$ cat config.mk
export PLATFORM = asap7
export DESIGN_NAME = dec_frame_accumulator
export DESIGN_NICKNAME = d
export VERILOG_FILES = /design/src/rtl/dec_frame_accumulator.sv
export SDC_FILE = /design/constraint.sdc
export NUM_CORES = 1
export LEC_CHECK = 0
export BUFFER_PORTS_ARGS = -buffer_cell BUFx4_ASAP7_75t_R
export CAP_MARGIN = 10
export CORE_MARGIN = 1.5
export CORE_UTILIZATION = 23
export CORNER = BC
export DETAILED_ROUTE_END_ITERATION = 16
export PLACE_DENSITY = 0.42
export SLEW_MARGIN = 0
export SYNTH_ARGS = -nofsm -noshare
export SYNTH_HDL_FRONTEND = slang
export SYNTH_SLANG_ARGS = --single-unit
$ cat constraint.sdc
# times in ps, capacitances in fF
create_clock -name clk -period 727 [get_ports clk]
set_clock_uncertainty 20 [all_clocks]
set_input_delay 72.7 -clock clk [delete_from_list [all_inputs] [get_ports clk]]
set_output_delay 72.7 -clock clk [all_outputs]
set_load 2 [all_outputs]
$ cat src/rtl/dec_frame_accumulator.sv
// -----------------------------------------------------------------------------
// dec_frame_accumulator
//
// Decimating frame accumulator that sits behind the clock divider. The
// divider's dec_clk is treated as a level sampled on clk; each rising level
// transition closes the frame being summed and opens a new one. A frame is the
// saturating signed sum of all valid samples in one dec_clk period, plus a
// sample count (saturating at 127) and a sticky "accumulator clamped" flag.
// Finished frames go into a small show-ahead FIFO whose head drives the output
// port.
//
// Ports
//   clk         system clock (same clock as the divider)
//   rst         synchronous, active-high reset
//   dec_clk     decimation clock, sampled as data
//   din         signed input sample (DATA_W)
//   din_valid   din carries a sample this cycle
//   dout        signed frame sum of the FIFO head entry (ACC_W)
//   dout_count  number of samples in the head frame (saturates at 127)
//   dout_sat    head frame had its accumulator clamped
//   dout_valid  FIFO head entry is valid
//   dout_ready  consumer accepts the head entry
//   overflow    sticky: a finished frame was dropped because the FIFO was full
//   clear_ovf   clears overflow (a same-cycle drop wins)
//   dbg_state   current accumulator FSM state (0 = IDLE, 1 = RUN)
//
// Output handshake: a transfer happens in every cycle where dout_valid and
// dout_ready are both high at the rising clk edge. While dout_valid is high
// and dout_ready is low the head entry, and therefore dout/dout_count/dout_sat,
// does not change. dout_valid never depends combinationally on dout_ready.
// -----------------------------------------------------------------------------
module dec_frame_accumulator #(
    parameter int DATA_W     = 16,
    parameter int ACC_W      = 24,
    parameter int FIFO_DEPTH = 4
) (
    input  logic                     clk,
    input  logic                     rst,
    input  logic                     dec_clk,
    input  logic signed [DATA_W-1:0] din,
    input  logic                     din_valid,
    output logic signed [ACC_W-1:0]  dout,
    output logic [6:0]               dout_count,
    output logic                     dout_sat,
    output logic                     dout_valid,
    input  logic                     dout_ready,
    output logic                     overflow,
    input  logic                     clear_ovf,
    output logic                     dbg_state
);

    localparam int PTR_W   = $clog2(FIFO_DEPTH);
    localparam int FRAME_W = ACC_W + 8;  // {sum, count[6:0], sat}

    localparam logic [ACC_W:0] SUM_MAX = {2'b00, {(ACC_W-1){1'b1}}};
    localparam logic [ACC_W:0] SUM_MIN = {2'b11, {(ACC_W-1){1'b0}}};
    localparam logic [6:0]     CNT_MAX = 7'd127;

    typedef enum logic {
        IDLE = 1'b0,
        RUN  = 1'b1
    } state_t;

    state_t state, state_next;

    // -------------------------------------------------------------------------
    // dec_clk rising-level detect
    // -------------------------------------------------------------------------
    logic dec_q;
    logic edge_det;

    always_ff @(posedge clk) begin
        if (rst) begin
            dec_q <= 1'b0;
        end else begin
            dec_q <= dec_clk;
        end
    end

    assign edge_det = dec_clk & ~dec_q;

    // -------------------------------------------------------------------------
    // Accumulator datapath
    // -------------------------------------------------------------------------
    logic signed [ACC_W-1:0] acc;
    logic [6:0]              cnt;
    logic                    sat_f;

    logic [ACC_W:0]          sum_wide;
    logic                    sum_ovf;
    logic [ACC_W-1:0]        sum_clamped;

    // Values after folding in this cycle's sample; on an edge cycle these are
    // the closing frame, since the edge-cycle sample belongs to it.
    logic [ACC_W-1:0]        acc_upd;
    logic [6:0]              cnt_upd;
    logic                    sat_upd;

    // One guard bit is enough: a DATA_W sample added to an ACC_W value with
    // ACC_W >= DATA_W can leave the ACC_W range by at most one bit.
    assign sum_wide = {acc[ACC_W-1], acc}
                    + {{(ACC_W+1-DATA_W){din[DATA_W-1]}}, din};
    assign sum_ovf  = sum_wide[ACC_W] ^ sum_wide[ACC_W-1];

    always_comb begin
        sum_clamped = sum_wide[ACC_W-1:0];
        if (sum_ovf) begin
            // The guard bit carries the true sign of the unclamped sum.
            sum_clamped = sum_wide[ACC_W] ? SUM_MIN[ACC_W-1:0] : SUM_MAX[ACC_W-1:0];
        end
    end

    always_comb begin
        acc_upd = acc;
        cnt_upd = cnt;
        sat_upd = sat_f;
        if (din_valid) begin
            acc_upd = sum_clamped;
            sat_upd = sat_f | sum_ovf;
            if (cnt != CNT_MAX) begin
                cnt_upd = cnt + 7'd1;
            end
        end
    end

    // -------------------------------------------------------------------------
    // FSM: IDLE waits for the first edge (the partial period before it is
    // discarded); RUN accumulates and emits one frame per edge.
    // -------------------------------------------------------------------------
    logic [ACC_W-1:0] acc_next;
    logic [6:0]       cnt_next;
    logic             sat_next;
    logic             frame_push;

    always_ff @(posedge clk) begin
        if (rst) begin
            state <= IDLE;
        end else begin
            state <= state_next;
        end
    end

    always_comb begin
        state_next = state;
        acc_next   = acc;
        cnt_next   = cnt;
        sat_next   = sat_f;
        frame_push = 1'b0;
        case (state)
            IDLE: begin
                if (edge_det) begin
                    state_next = RUN;
                    acc_next   = '0;
                    cnt_next   = '0;
                    sat_next   = 1'b0;
                end
            end
            RUN: begin
                if (edge_det) begin
                    frame_push = 1'b1;
                    acc_next   = '0;
                    cnt_next   = '0;
                    sat_next   = 1'b0;
                end else begin
                    acc_next   = acc_upd;
                    cnt_next   = cnt_upd;
                    sat_next   = sat_upd;
                end
            end
            default: begin
                state_next = IDLE;
            end
        endcase
    end

    always_ff @(posedge clk) begin
        if (rst) begin
            acc   <= '0;
            cnt   <= '0;
            sat_f <= 1'b0;
        end else begin
            acc   <= acc_next;
            cnt   <= cnt_next;
            sat_f <= sat_next;
        end
    end

    assign dbg_state = state;

    // -------------------------------------------------------------------------
    // Output FIFO (show-ahead)
    // -------------------------------------------------------------------------
    logic [FRAME_W-1:0] mem [FIFO_DEPTH];
    logic [PTR_W-1:0]   wr_ptr;
    logic [PTR_W-1:0]   rd_ptr;
    logic [PTR_W:0]     occ;
    logic               fifo_full;
    logic               fifo_empty;
    logic               pop;
    logic               push_ok;
    logic               push_drop;
    logic [FRAME_W-1:0] frame_data;
    logic [FRAME_W-1:0] head;

    assign frame_data = {acc_upd, cnt_upd, sat_upd};
    assign fifo_full  = (occ == (PTR_W+1)'(FIFO_DEPTH));
    assign fifo_empty = (occ == '0);
    assign pop        = dout_valid & dout_ready;
    // A pop in the same cycle frees the slot the push needs.
    assign push_ok    = frame_push & (~fifo_full | pop);
    assign push_drop  = frame_push & ~push_ok;

    always_ff @(posedge clk) begin
        if (push_ok) begin
            mem[wr_ptr] <= frame_data;
        end
    end

    always_ff @(posedge clk) begin
        if (rst) begin
            wr_ptr <= '0;
            rd_ptr <= '0;
            occ    <= '0;
        end else begin
            if (push_ok) begin
                wr_ptr <= wr_ptr + 1'b1;
            end
            if (pop) begin
                rd_ptr <= rd_ptr + 1'b1;
            end
            case ({push_ok, pop})
                2'b10:   occ <= occ + 1'b1;
                2'b01:   occ <= occ - 1'b1;
                default: occ <= occ;
            endcase
        end
    end

    always_ff @(posedge clk) begin
        if (rst) begin
            overflow <= 1'b0;
        end else if (push_drop) begin
            overflow <= 1'b1;
        end else if (clear_ovf) begin
            overflow <= 1'b0;
        end
    end

    // Head storage is not reset, so the fields are forced to zero while the
    // FIFO is empty to keep the outputs defined after reset.
    assign head       = mem[rd_ptr];
    assign dout_valid = ~fifo_empty;
    assign dout       = fifo_empty ? '0 : $signed(head[FRAME_W-1 -: ACC_W]);
    assign dout_count = fifo_empty ? '0 : head[7:1];
    assign dout_sat   = fifo_empty ? 1'b0 : head[0];

endmodule

Word-level counts from Yosys, hierarchy flattened --
Memories as Yosys holds them, arrays and structs flattened. A register that Yosys moved wholly into a read port is not among the register bits. Cells that the tools add are included.
Storage, ports and cells: register bits after elaboration 42, latch bits 0, bits in writable memories 128, memory bits (read-only) 0, bits of input ports 22, output and inout bits 35, word-level logic and storage cells 64, memories 1
Operators by class: $add $sub $neg 6, multipliers 0, divide/modulo/power cells 0, order comparisons 0, eq/ne operators 5, shift-type cells 0, muxes and demuxes 28, bitwise gates (word level) 12, reduce and logical (&&, ||, !) cells 3
Memory list:
- mem | depth 4, bits a word 32, rd ports 1, clocked after memory_dff 1, wr ports 1, line 193 | logic [FRAME_W-1:0] mem [FIFO_DEPTH];
Operator list (count):
- two-way mux 24 bit | 6
- one-hot mux 24 bit (2 select lines) | 1
- two-way mux 7 bit | 5
- adder 24 x 16 -> 25 bit | 1
- one-hot mux 7 bit (2 select lines) | 1
- two-way mux 1 bit | 11
- adder 7 x 1 -> 7 bit, second input constant | 1
- != test 7 bit, second input constant | 1
- one-hot mux 3 bit (2 select lines) | 1
- NOT 1 bit | 5
- adder 2 x 1 -> 2 bit, second input constant | 2
- bitwise AND 1 bit | 4
- two-way mux 2 bit | 2
- nonzero test 2 bit | 2
- adder 3 x 1 -> 3 bit, second input constant | 1
- == test 3 bit, second input constant | 1
- zero test 3 bit | 1
- subtractor 3 x 1 -> 3 bit, second input constant | 1
- == test 2 x 1 -> 1 bit, second input constant | 1
- == test 2 bit, second input constant | 1
- != test 2 bit, second input constant | 1
- OR 1 bit | 2
- one-hot mux 1 bit (2 select lines) | 1
- XOR 1 bit | 1

Longest topological paths before layout --
Gate-level depths: netlist of the first run.
word-level depth 8, gate-level depth with buffers 21, gate-level depth less buffers 19

Worst setup path after synthesis of the first run --
OpenSTA, ideal clock, no wires.
path type input-to-reg, from in din[5], to reg acc[6], setup time 15.2 ps, data arrival time 440.2 ps, setup slack 251.6 ps, stages on the path 19, cells stage by stage XNOR2x2 > AND2x2 > AO32x1 > AO31x2 > AO21x1 > AO211x2 > INVx1 > AND5x1 > OAI21x1 > AND2x2 > FAx1 > BUFx6f > OR2x2 > BUFx6f > NAND2x1 > BUFx2 > AO21x1 > OA21x2 > OA211x2
Between the ends: word-level cells in the longest chain between the ends 6, elaborated cells on any way between the ends 7
RTL lines:
- start: declaration | line 40 | input logic signed [DATA_W-1:0] din,
- adder 24 x 16 -> 25 bit * | line 102 | + {{(ACC_W+1-DATA_W){din[DATA_W-1]}}, din};
- two-way mux 24 bit / XOR 1 bit (equally long branches) | line 109, 103
- two-way mux 24 bit * | line 107 | if (sum_ovf) begin
- two-way mux 24 bit * | line 117 | if (din_valid) begin
- two-way mux 24 bit * | line 159 | if (edge_det) begin
- one-hot mux 24 bit (2 select lines) * | line 149 | case (state)
- end signal: assignment | line 182 | acc <= acc_next;
- end: declaration | line 85 | logic signed [ACC_W-1:0] acc;
Mark *: on every way between the ends. The rest lies on a longest branch, timed or not. A chain may end at the register's enable or synchronous reset.

Final worst setup path of the first run --
from reg acc[4], to mem mem[2][19] (netlist name)
Between the ends: word-level cells in the longest chain between the ends 4, elaborated cells on any way between the ends 5
RTL lines (line):
- adder 24 x 16 -> 25 bit * | 102
- two-way mux 24 bit / XOR 1 bit (equally long branches) | 109, 103
- two-way mux 24 bit * | 107
- two-way mux 24 bit * | 117
- end: declaration | 193
Marked as above.

==> impl_results.md, run 1 <==
- Kind of critical path: flop to flop
- Power per Cell Area: 8130 nW/um2
- Max Cap Viol: 0
- Placed Area: 156 um2
- Element type at the critical path start: flop
- CTS max path bufs: 2
- Main synth FF type: DFFHQNx1
- Hold Path Class: primary input to flop
- Mapped Area: 150 um2
- Remaining antenna violation count: 0
- Leakage: 110 nW
- TNS Setup: 0 ps
- Via count: 10300
- Detailed Place HPWL: 2.50 mm
- Largest net degree at the start of global routing: 68
- Worst Max-Slew Pin Slew: 223 ps
- H-tree levels: 4
- Die height: 28.5 um
- CTS tree: built
- CP cell instances: INVx1, AO22x1, AO32x1, AO31x2, AO21x1, AO211x2, INVx1, AND5x1, OAI21x1, AND2x2, FAx1, OR2x2, NAND2x1, OAI21x1, AO32x1, NAND2x1, OA21x2
- Avg WL per Cell: 2.54 um
- Synthesized Nets: 1244
- Core footprint: 647 um2
- Ys Warns: 1
- Share of cells above drive strength 1: 37.2%
- Initial core utilization: 23.2%
- Die area: 814 um2
- Row cnt: 94
- Total grt overflow: 0
- Port buffer count: 56
- Reg2reg start: acc[4]
- Final Hold Viols: 0
- CP startpoint: acc[4]
- Die W: 28.5 um
- CP Data Arrival Time: 612 ps
- Diode count: 0
- Drt total wl: 3.71 mm
- Global-route wire length before repair: 5.45 mm
- DRT iter0 DRCs: 227
- CP endpoint kind: flop
- Highest Clock Rate: 1730 MHz
- Post-synth cell types: 48
- Boundary Pins: 57
- Avg Synthesized Cell Area: 0.123 um2
- CP peak stage delay: 113 ps
- Clock sink count: 172
- Minimum clock period: 579 ps
- Final Cycle Share: 79.6%
- Req. time, crit path: 760 ps
- Vias per inst: 7.05
- Clock slew at reported path FFs: 10 ps
- Nets: 1233
- Vias in the first global route: 9119
- Register area share after synthesis: 33.5%
- Pins Over Slew Limit: 0
- Cell area after layout: 163 um2
- Status: completed
- TritonCTS Buffers: 17
- Rel. slew slack: 30.4%
- CTS Root Buffer Type: BUFx8
- HP Start: rst
- DR pass1 iterations: 4
- Yosys reg bits: 172
- Worst vdd ir: 0.00258 V
- CTS Hold Bufs: 0
- CP Max Fanout: 15
- CTS resizes: 0
- Worst skew pair latency: 64 ps
- All-Layer GR Usage: 5.46%
- Synth-to-Final Area Change: 8.79%
- RSZ-0062 raised after global routing: false
- Asr flop ratio synth: 0%
- Crit path max-delay cell type: FAx1
- # DRC: 0
- Setup-failing EPs final: 0
- Post-CTS setup buffer count: 0
- Final GP Congestion: 0.530
- Mapped Cells: 1220
-- power by group --
part	switching (W)	internal, W	total, W	leakage [nW]
clock network	0.000161	0.000276	0.000437	7.30
registers	0.0000458	0.000449	0.000495	26.6
logic	0.000175	0.000219	0.000394	76.0
total	0.000382	0.000944	0.00133	110
-- placed cells by master (no fill, tap or decap), drive strengths merged, types with 2 or more instances in the layout --
| cell type | n |
|---|---|
| DFFHQN | 172 |
| NAND2 | 147 |
| INV | 124 |
| OA21 | 110 |
| OA211 | 97 |
| BUF | 90 |
| AO21 | 80 |
| NOR2 | 70 |
| AND2 | 58 |
| AOI21 | 41 |
| AND3 | 33 |
| OR3 | 29 |
| OR2 | 28 |
| XNOR2 | 28 |
| OAI21 | 20 |
| AND4 | 12 |
| OR4 | 12 |
| MAJ | 11 |
| NAND3 | 10 |
| AO32 | 8 |
| XOR2 | 6 |
| AOI22 | 5 |
| AOI211 | 4 |
| OA22 | 4 |
| AO22 | 3 |
| AO211 | 3 |
| AND5 | 3 |
| OA31 | 3 |
| NOR3 | 2 |
| AO221 | 2 |
| FA | 2 |
-- flip-flops by register name (all words and copies together), names as in the netlist, named ones only --
signal	cells
occ	3
dec_q	1
mem	128
overflow	1
cnt	7
wr_ptr	2
acc	24
sat_f	1
rd_ptr	2
dbg_state	1
-- path summary, 6_finish.rpt --
path / end / slack, ps / cells after the start
max: mem[2][19] / 148 / 17
min: dbg_state / 4 / 2
max reg2reg: mem[2][19] / 148 / 17
min reg2reg: mem[0][8] / 18 / 1
-- per-stage QoR --
step | util (%) | hold slack (ps) | power, W | setup WS, ps | cells
after floorplan | - | 16.5 | 0.000831 | 252 | 1220
after global placement | 24.1 | 17.3 | 0.000904 | 123 | 1426
after detailed placement | 24.1 | 17.8 | 0.000905 | 115 | 1426
after CTS | 25.2 | 1.11 | 0.00134 | 149 | 1458
after global routing | 25.2 | 1.50 | 0.00137 | 125 | 1458
final | 25.2 | 4.19 | 0.00133 | 148 | 1458
-- Yosys cell counts, types with 5 or more instances --
cell type    n  area (um2)
AND2x2      57        4.99
AND3x1      33        2.89
AND4x1      12        1.22
AO21x1      79        6.91
AO32x1       8       0.933
AOI21x1     41        4.78
AOI22x1      5       0.729
BUFx2       79        5.76
BUFx3        5       0.437
BUFx6f       8        1.17
DFFHQNx1   172        50.2
INVx1      114        4.99
MAJx2       11        1.44
NAND2x1    146        12.8
NAND3x1     10        1.60
NOR2x1      70        6.12
OA211x2     97        11.3
OA21x2     110        11.2
OAI21x1     20        2.33
OR2x2       26        2.27
OR3x1       28        2.45
OR4x1        8       0.816
XNOR2x2     24        3.85
XOR2x2       6       0.962
-- metal layers --
metal / part of all wire, % / global-route usage [%] / vias up / wire [um]
M6: 0 / 0 / 0 / 0
M3: 45 / 10.2 / 309 / 1680
M1: - / - / 4105 / -
M5: 1.4 / 1.06 / 0 / 53
M4: 4.9 / 1.62 / 57 / 182
M2: 48 / 13.8 / 5804 / 1790
M7: 0 / 0 / - / 0
-- cells by family after synthesis --
group	after synthesis	share of synthesized area, %
compound gates	384	28.3
xor+xnor	34	3.68
fa+ha+maj	13	1.23
buf+inv	212	8.64
flops	172	33.5
simple gates	405	24.7
-- critical path, delay by kind of cell, from the launching register on --
| kind | cells | cell delay, ps |
|---|---|---|
| adder cells (fa/ha/maj) | 1 | 113 |
| AO/OA/AOI/OAI | 9 | 187 |
| flip-flops | 1 | 48 |
| buffers and inverters | 2 | 31 |
| AND/OR/NAND/NOR | 5 | 160 |
-- layout make-up --
| type | count | area [um2] |
|---|---|---|
| Timing Repair Buffer | 64 | 6.47 |
| Multi-Input combinational cell | 836 | 86.8 |
| Sequential cell | 172 | 50.2 |
| Clock inverter | 6 | 0.525 |
| Inverter | 118 | 5.25 |
| Tap cell | 236 | 6.88 |
| Clock buffer | 26 | 6.98 |
| Fill cell | 2908 | 484 |
Note: power is estimated with default switching activity, not from simulation.
==> inputs of run 2 (changes only) <==
clock period = 570 ps   (was 727 ps; I/O delays follow)
==> impl_results.md, run 2 (synthesized netlist as in run 1, its figures left out) <==
- WL M3: 1.77 mm (+5.1%)
- Total power: 0.00170 W (+28%)
- DRT iter0 DRCs: 178 (-22%)
- Highest Clock Rate: 2060 MHz (+19%)
- Worst Path Buf+Inv: 2 (unchanged)
- Kind of critical path: flop to flop
- # placed instances: 1432 (+0.42%)
- Leakage: 111 nW (+0.65%)
- CP peak stage delay: 54 ps (-59 ps)
- CP Max Fanout: 7 (-8)
- Worst vdd ir: 0.00281 V (+8.7%)
- Port buffer count: 56 (unchanged)
- Crit path max-delay cell type: DFFHQNx1
- Avg WL per Cell: 2.58 um (+1.5%)
- Die W: 28.5 um (unchanged)
- M4 wire length: 196 um (+7.7%)
- Req. time, crit path: 595 ps (-164 ps)
- CP endpoint kind: flop
- H-tree levels: 4 (unchanged)
- Placed Area: 156 um2 (+0.34%)
- CP cell instances: XNOR2x2, AND2x2, AO32x1, AO31x2, AO21x1, AO211x2, INVx1, AND5x1, OAI21x1, AND2x2, FAx1, BUFx3, NOR2x1, OR3x1, NOR2x1, OA211x2, AO21x1, OAI21x1, NAND2x1, AOI21x1
- Power per Cell Area: 10400 nW/um2 (+27%)
- RSZ-0062 raised after global routing: false
- Biggest register: mem
- Rel. slew slack: 28.2% (-2.2 points)
- Total grt overflow: 0 (unchanged)
- Core footprint: 647 um2 (unchanged)
- Reg2Reg Capture Point: mem[0][30]
- Fin util: 25.3% (+0.12 points)
- CTS max path bufs: 2 (unchanged)
- Vias in the first global route: 9271 (+1.7%)
- Reg2Reg Setup Slack: 85 ps (-64 ps)
- CTS Root Buffer Type: BUFx8
- Leading registers by flop count: mem (128), acc (24), cnt (7)
- HP Start: clear_ovf
- Hold endpoint: overflow
- Reg2Reg Depth: 20 (+3)
- Post-route insts no fill: 1467 (+0.62%)
- Via count: 10500 (+1.8%)
- Initial core utilization: 23.2% (unchanged)
- Vias per inst: 7.13 (+1.1%)
- Layout fillers: 2867 (-1.4%)
- Clock sink count: 172 (unchanged)
- Boundary Pins: 57 (unchanged)
- Final Hold Viols: 0 (unchanged)
- Largest net degree at the start of global routing: 63 (-7.4%)
- Synth-to-Final Area Change: 9.33%
- Element type at the critical path start: flop
- Reg2reg start: acc[5]
- Setup-failing EPs final: 0 (unchanged)
- Die area: 814 um2 (unchanged)
- Row cnt: 94 (unchanged)
- Post-CTS setup buffer count: 0 (unchanged)
- DRT M2 WL: 1.77 mm (-1.3%)
- # DRC: 0 (unchanged)
- Diode count: 0 (unchanged)
- Commonest cells after routing, fill and taps aside: DFFHQNx1, NAND2x1, INVx1, OA21x2, OA211x2
- CTS tree: built
- All-Layer GR Usage: 5.56% (+0.10 points)
- Most common cell after layout, fill and taps aside: DFFHQNx1
- Worst Max-Slew Pin Slew: 230 ps (+7.04 ps)
- Max reg flops: 128 (unchanged)
- TritonCTS Buffers: 17 (unchanged)
- Worst skew pair latency: 63 ps (about the same)
- Drt total wl: 3.79 mm (+2.1%)
- TNS Setup: 0 ps (unchanged)
- CP Data Arrival Time: 511 ps (-101 ps)
- Share of cells above drive strength 1: 37.6% (+0.46 points)
- Nets: 1244 (+0.89%)
- Hold path depth: 4 (+2)
- Global-route wire length before repair: 5.56 mm (+1.9%)
- Remaining antenna violation count: 0 (unchanged)
- Clock slew at reported path FFs: 11 ps (about the same)
- Minimum clock period: 485 ps (-93.5 ps)
- Cell area after layout: 164 um2 (+0.49%)
- Final GP Congestion: 0.533 (+0.57%)
- Final Cycle Share: 85.2% (+5.5 points)
- CTS resizes: 0 (unchanged)
- Delay-heaviest family, CP: compound AO/OA/AOI/OAI gates
- Pins Over Slew Limit: 0 (unchanged)
- DR pass1 iterations: 2 (-2)
- Max Cap Viol: 0 (unchanged)
- Detailed Place HPWL: 2.56 mm (+2.5%)
- Die height: 28.5 um (unchanged)
- Status: completed
- Hold Path Class: primary input to flop
- CP startpoint: acc[5]
[run 2: cell count changes in the layout (fill, tap and decap cells not counted)]
cell / previous run / this run
BUFx3: 7 / 13
BUFx2: 3 / 9
BUFx4f: 3 / 0
BUFx12: 1 / 5
INVx5: 3 / 0
BUFx24: 2 / 1
[run 2: worst max-delay path by stage]
stage,to,depth (start not counted),slack [ps]
after floorplan,acc[6],19,110
after global routing,mem[3][12],17,67
final,mem[0][30],20,85
after CTS,mem[3][12],17,82
after global placement,mem[2][12],18,68
after detailed placement,mem[2][12],18,67
[run 2: repair_timing]
action | in CTS | in global routing
hold endpoints to repair | 6 | 0
hold buffers | 5 | 0
setup endpoints to repair | 0 | 0
[run 2: area by class of cell]
type	instances	area (um2)	share of cell area [%]
multi-input cells	836	86.8	53.0
clock buffers	27	7.20	4.39
inverters	118	5.25	3.20
flip-flops and latches	172	50.2	30.6
well taps	236	6.88	4.20
repair buffers	75	7.36	4.49
clock inverters	3	0.219	0.133
[run 2: report_power, final]
part | internal [W] | switching, W | total [W]
clock network | 0.000361 | 0.000198 | 0.000560
logic | 0.000281 | 0.000227 | 0.000508
registers | 0.000573 | 0.0000564 | 0.000630
total | 0.00121 | 0.000482 | 0.00170
[run 2: worst register-to-register path, stage by stage (launching register included)]
cell and delay (ps):
DFFHQNx1 54, XNOR2x2 31, AND2x2 16, AO32x1 21, AO31x2 19, AO21x1 20
AO211x2 24, INVx1 9, AND5x1 29, OAI21x1 8, AND2x2 19, FAx1 36
BUFx3 27, NOR2x1 17, OR3x1 23, NOR2x1 9, OA211x2 28, AO21x1 18
OAI21x1 12, NAND2x1 18, AOI21x1 12
[run 2: routing by layer]
metal / up-vias / part of all wire [%] / track usage (%)
M7: - / 0 / 0
M6: 0 / 0 / 0
M5: 0 / 1.5 / 1.12
M4: 54 / 5.2 / 1.71
M3: 347 / 47 / 10.6
M2: 5933 / 47 / 13.6
M1: 4123 / - / -
[run 2: per-stage QoR]
stage / setup WS, ps / hold slack (ps)
after detailed placement: 67.3 / 17.7
after global routing: 67.2 / 3.11
final: 84.5 / 7.28
after floorplan: 110 / 16.5
after CTS: 81.9 / 3.17
after global placement: 68.3 / 17.5
==> inputs of run 3 (changes only) <==
REMOVE_ABC_BUFFERS = 1   (was not set)
==> impl_results.md, run 3 (synthesized netlist as in run 1, its figures left out) <==
- Vias in the first global route: 9144 (-1.4%)
- Element type at the critical path start: flop
- Via count: 10300 (-1.2%)
- Final Cycle Share: 86.5% (+1.3 points)
- # DRC: 0 (unchanged)
- Minimum clock period: 493 ps (+7.50 ps)
- Detailed Place HPWL: 2.52 mm (-1.6%)
- Boundary Pins: 57 (unchanged)
- Worst Max-Slew Pin Slew: 231 ps (+1.41 ps)
- Vias per inst: 7.05 (-1.2%)
- Pins Over Slew Limit: 0 (unchanged)
- Row cnt: 94 (unchanged)
- Setup-failing EPs final: 0 (unchanged)
- CTS max path bufs: 2 (unchanged)
- Hold path depth: 3 (-1)
- Worst skew pair latency: 63 ps (about the same)
- Max Cap Viol: 0 (unchanged)
- Reg2Reg Setup Slack: 77 ps (-8 ps)
- Hold Path Class: primary input to flop
- Avg WL per Cell: 2.54 um (-1.6%)
- Highest Clock Rate: 2030 MHz (-1.5%)
- Commonest cells after routing, fill and taps aside: DFFHQNx1, NAND2x1, INVx1, OA21x2, OA211x2
- Clock slew at reported path FFs: 11 ps (about the same)
- Power per Cell Area: 10500 nW/um2 (+1.2%)
- Final Hold Viols: 0 (unchanged)
- Clock sink count: 172 (unchanged)
- Clock power frac: 34.2% (+1.2 points)
- CTS Root Buffer Type: BUFx8
- Synth-to-Final Area Change: 9.70%
- All-Layer GR Usage: 5.48% (-0.079 points)
- H-tree levels: 4 (unchanged)
- Reg2Reg Depth: 17 (-15%)
- Port buffer count: 56 (unchanged)
- Internal: 0.00123 W (+1.6%)
- Share of cells above drive strength 1: 37.6% (unchanged)
- CTS resizes: 0 (unchanged)
- Die height: 28.5 um (unchanged)
- Worst vdd ir: 0.00346 V (+23%)
- Largest net degree at the start of global routing: 56 (-11%)
- Req. time, crit path: 598 ps (+3 ps)
- DRT iter0 DRCs: 169 (-5.1%)
- CTS tree: built
- CP endpoint kind: flop
- DR pass1 iterations: 4 (+2)
- Total power: 0.00172 W (+1.6%)
- Most common cell after layout, fill and taps aside: DFFHQNx1
- Reg2Reg Capture Point: acc[16]
- Layout fillers: 2863 (-0.14%)
- RSZ-0062 raised after global routing: false
- Drt total wl: 3.73 mm (-1.6%)
- Biggest register: mem
- Leakage: 111 nW (+0.57%)
- Share of power burned in registers: 36.4% (-0.7 points)
- Rel. slew slack: 27.8% (-0.44 points)
- Die area: 814 um2 (unchanged)
- Final hold slack: 4.52 ps (-2.76 ps)
- CP startpoint: acc[5]
- Global-route wire length before repair: 5.49 mm (-1.1%)
- Logic pwr share: 29.4% (-0.5 points)
- Max reg flops: 128 (unchanged)
- Status: completed
- P_sw: 0.000489 W (+1.5%)
- TNS Setup: 0 ps (unchanged)
- Kind of critical path: flop to flop
- Total grt overflow: 0 (unchanged)
- Remaining antenna violation count: 0 (unchanged)
- Reg2reg start: acc[5]
- Sw Share: 28.4% (about the same)
- HP Start: rst
- Core footprint: 647 um2 (unchanged)
- Initial core utilization: 23.2% (unchanged)
- Diode count: 0 (unchanged)
- Die W: 28.5 um (unchanged)
- Nets: 1244 (unchanged)
- Final GP Congestion: 0.533 (about the same)
- TritonCTS Buffers: 17 (unchanged)
- CP Max Fanout: 9 (+2)
- Leading registers by flop count: mem (128), acc (24), cnt (7)
- CP Data Arrival Time: 521 ps (+11 ps)
run 3: routing by layer:
layer  global-route usage, %  wire length [um]  vias up  part of all wire (%)
M2                      13.4              1730     5807                    46
M4                      1.88               226       59                   6.1
M6                         0                 0        0                     0
M1                         -                 -     4122                     -
M3                      10.3              1720      348                    46
M7                         0                 0        -                     0
M5                      1.06                60        0                   1.6
run 3: cell type report:
type / instances / area [um2] / area share [%]
multi-input combinational: 836 / 86.8 / 52.8
inverter: 118 / 5.25 / 3.19
clock inverter: 4 / 0.408 / 0.248
clock buffer: 26 / 7.51 / 4.56
timing repair buffer: 75 / 7.44 / 4.52
sequential: 172 / 50.2 / 30.5
tap: 236 / 6.88 / 4.18
run 3: critical path, stage by stage (launching register included):
cell and delay (ps):
DFFHQNx1 54, XNOR2x2 31, AND2x2 16, AO32x1 21, AO31x2 19, AO21x1 22, AO211x2 24, INVx1 8
AND5x1 29, OAI21x1 8, AND2x2 19, FAx1 36, OR2x2 34, NAND2x1 40, BUFx3 28, AOI211x1 9
AO221x1 41, OAI21x1 15
run 3: stage by stage:
step	instances	utilization [%]	worst slack, ps	instance area (um2)
5_1_grt	1467	25.4	62.4	164
2_1_floorplan	1126	-	36.3	142
3_3_place_gp	1433	24.2	68.6	156
4_1_cts	1467	25.4	80.1	164
6_report	1467	25.4	77.0	164
3_5_place_dp	1433	24.2	65.0	156
run 3: timing repair:
item / in CTS / in global routing
hold endpoints to repair: 6 / 0
setup buffers: 0 / 0
hold buffers: 4 / 0
run 3: power by group through the flow:
stage,logic [W],clock network [W],registers (W)
after detailed placement,0.000512,0,0.000642
final,0.000506,0.000589,0.000628
after global routing,0.000534,0.000616,0.000632
after floorplan,0.000395,0,0.000644
after global placement,0.000512,0,0.000643
after CTS,0.000514,0.000600,0.000629
run 3: how the worst max path moves through the flow:
| stage | endpoint | slack (ps) | cells after the start |
|---|---|---|---|
| floorplan | mem[2][19] | 36 | 17 |
| CTS | acc[16] | 80 | 17 |
| global placement | acc[16] | 69 | 18 |
| finish | acc[16] | 77 | 17 |
| detailed placement | acc[16] | 65 | 18 |
| global route | acc[16] | 62 | 17 |
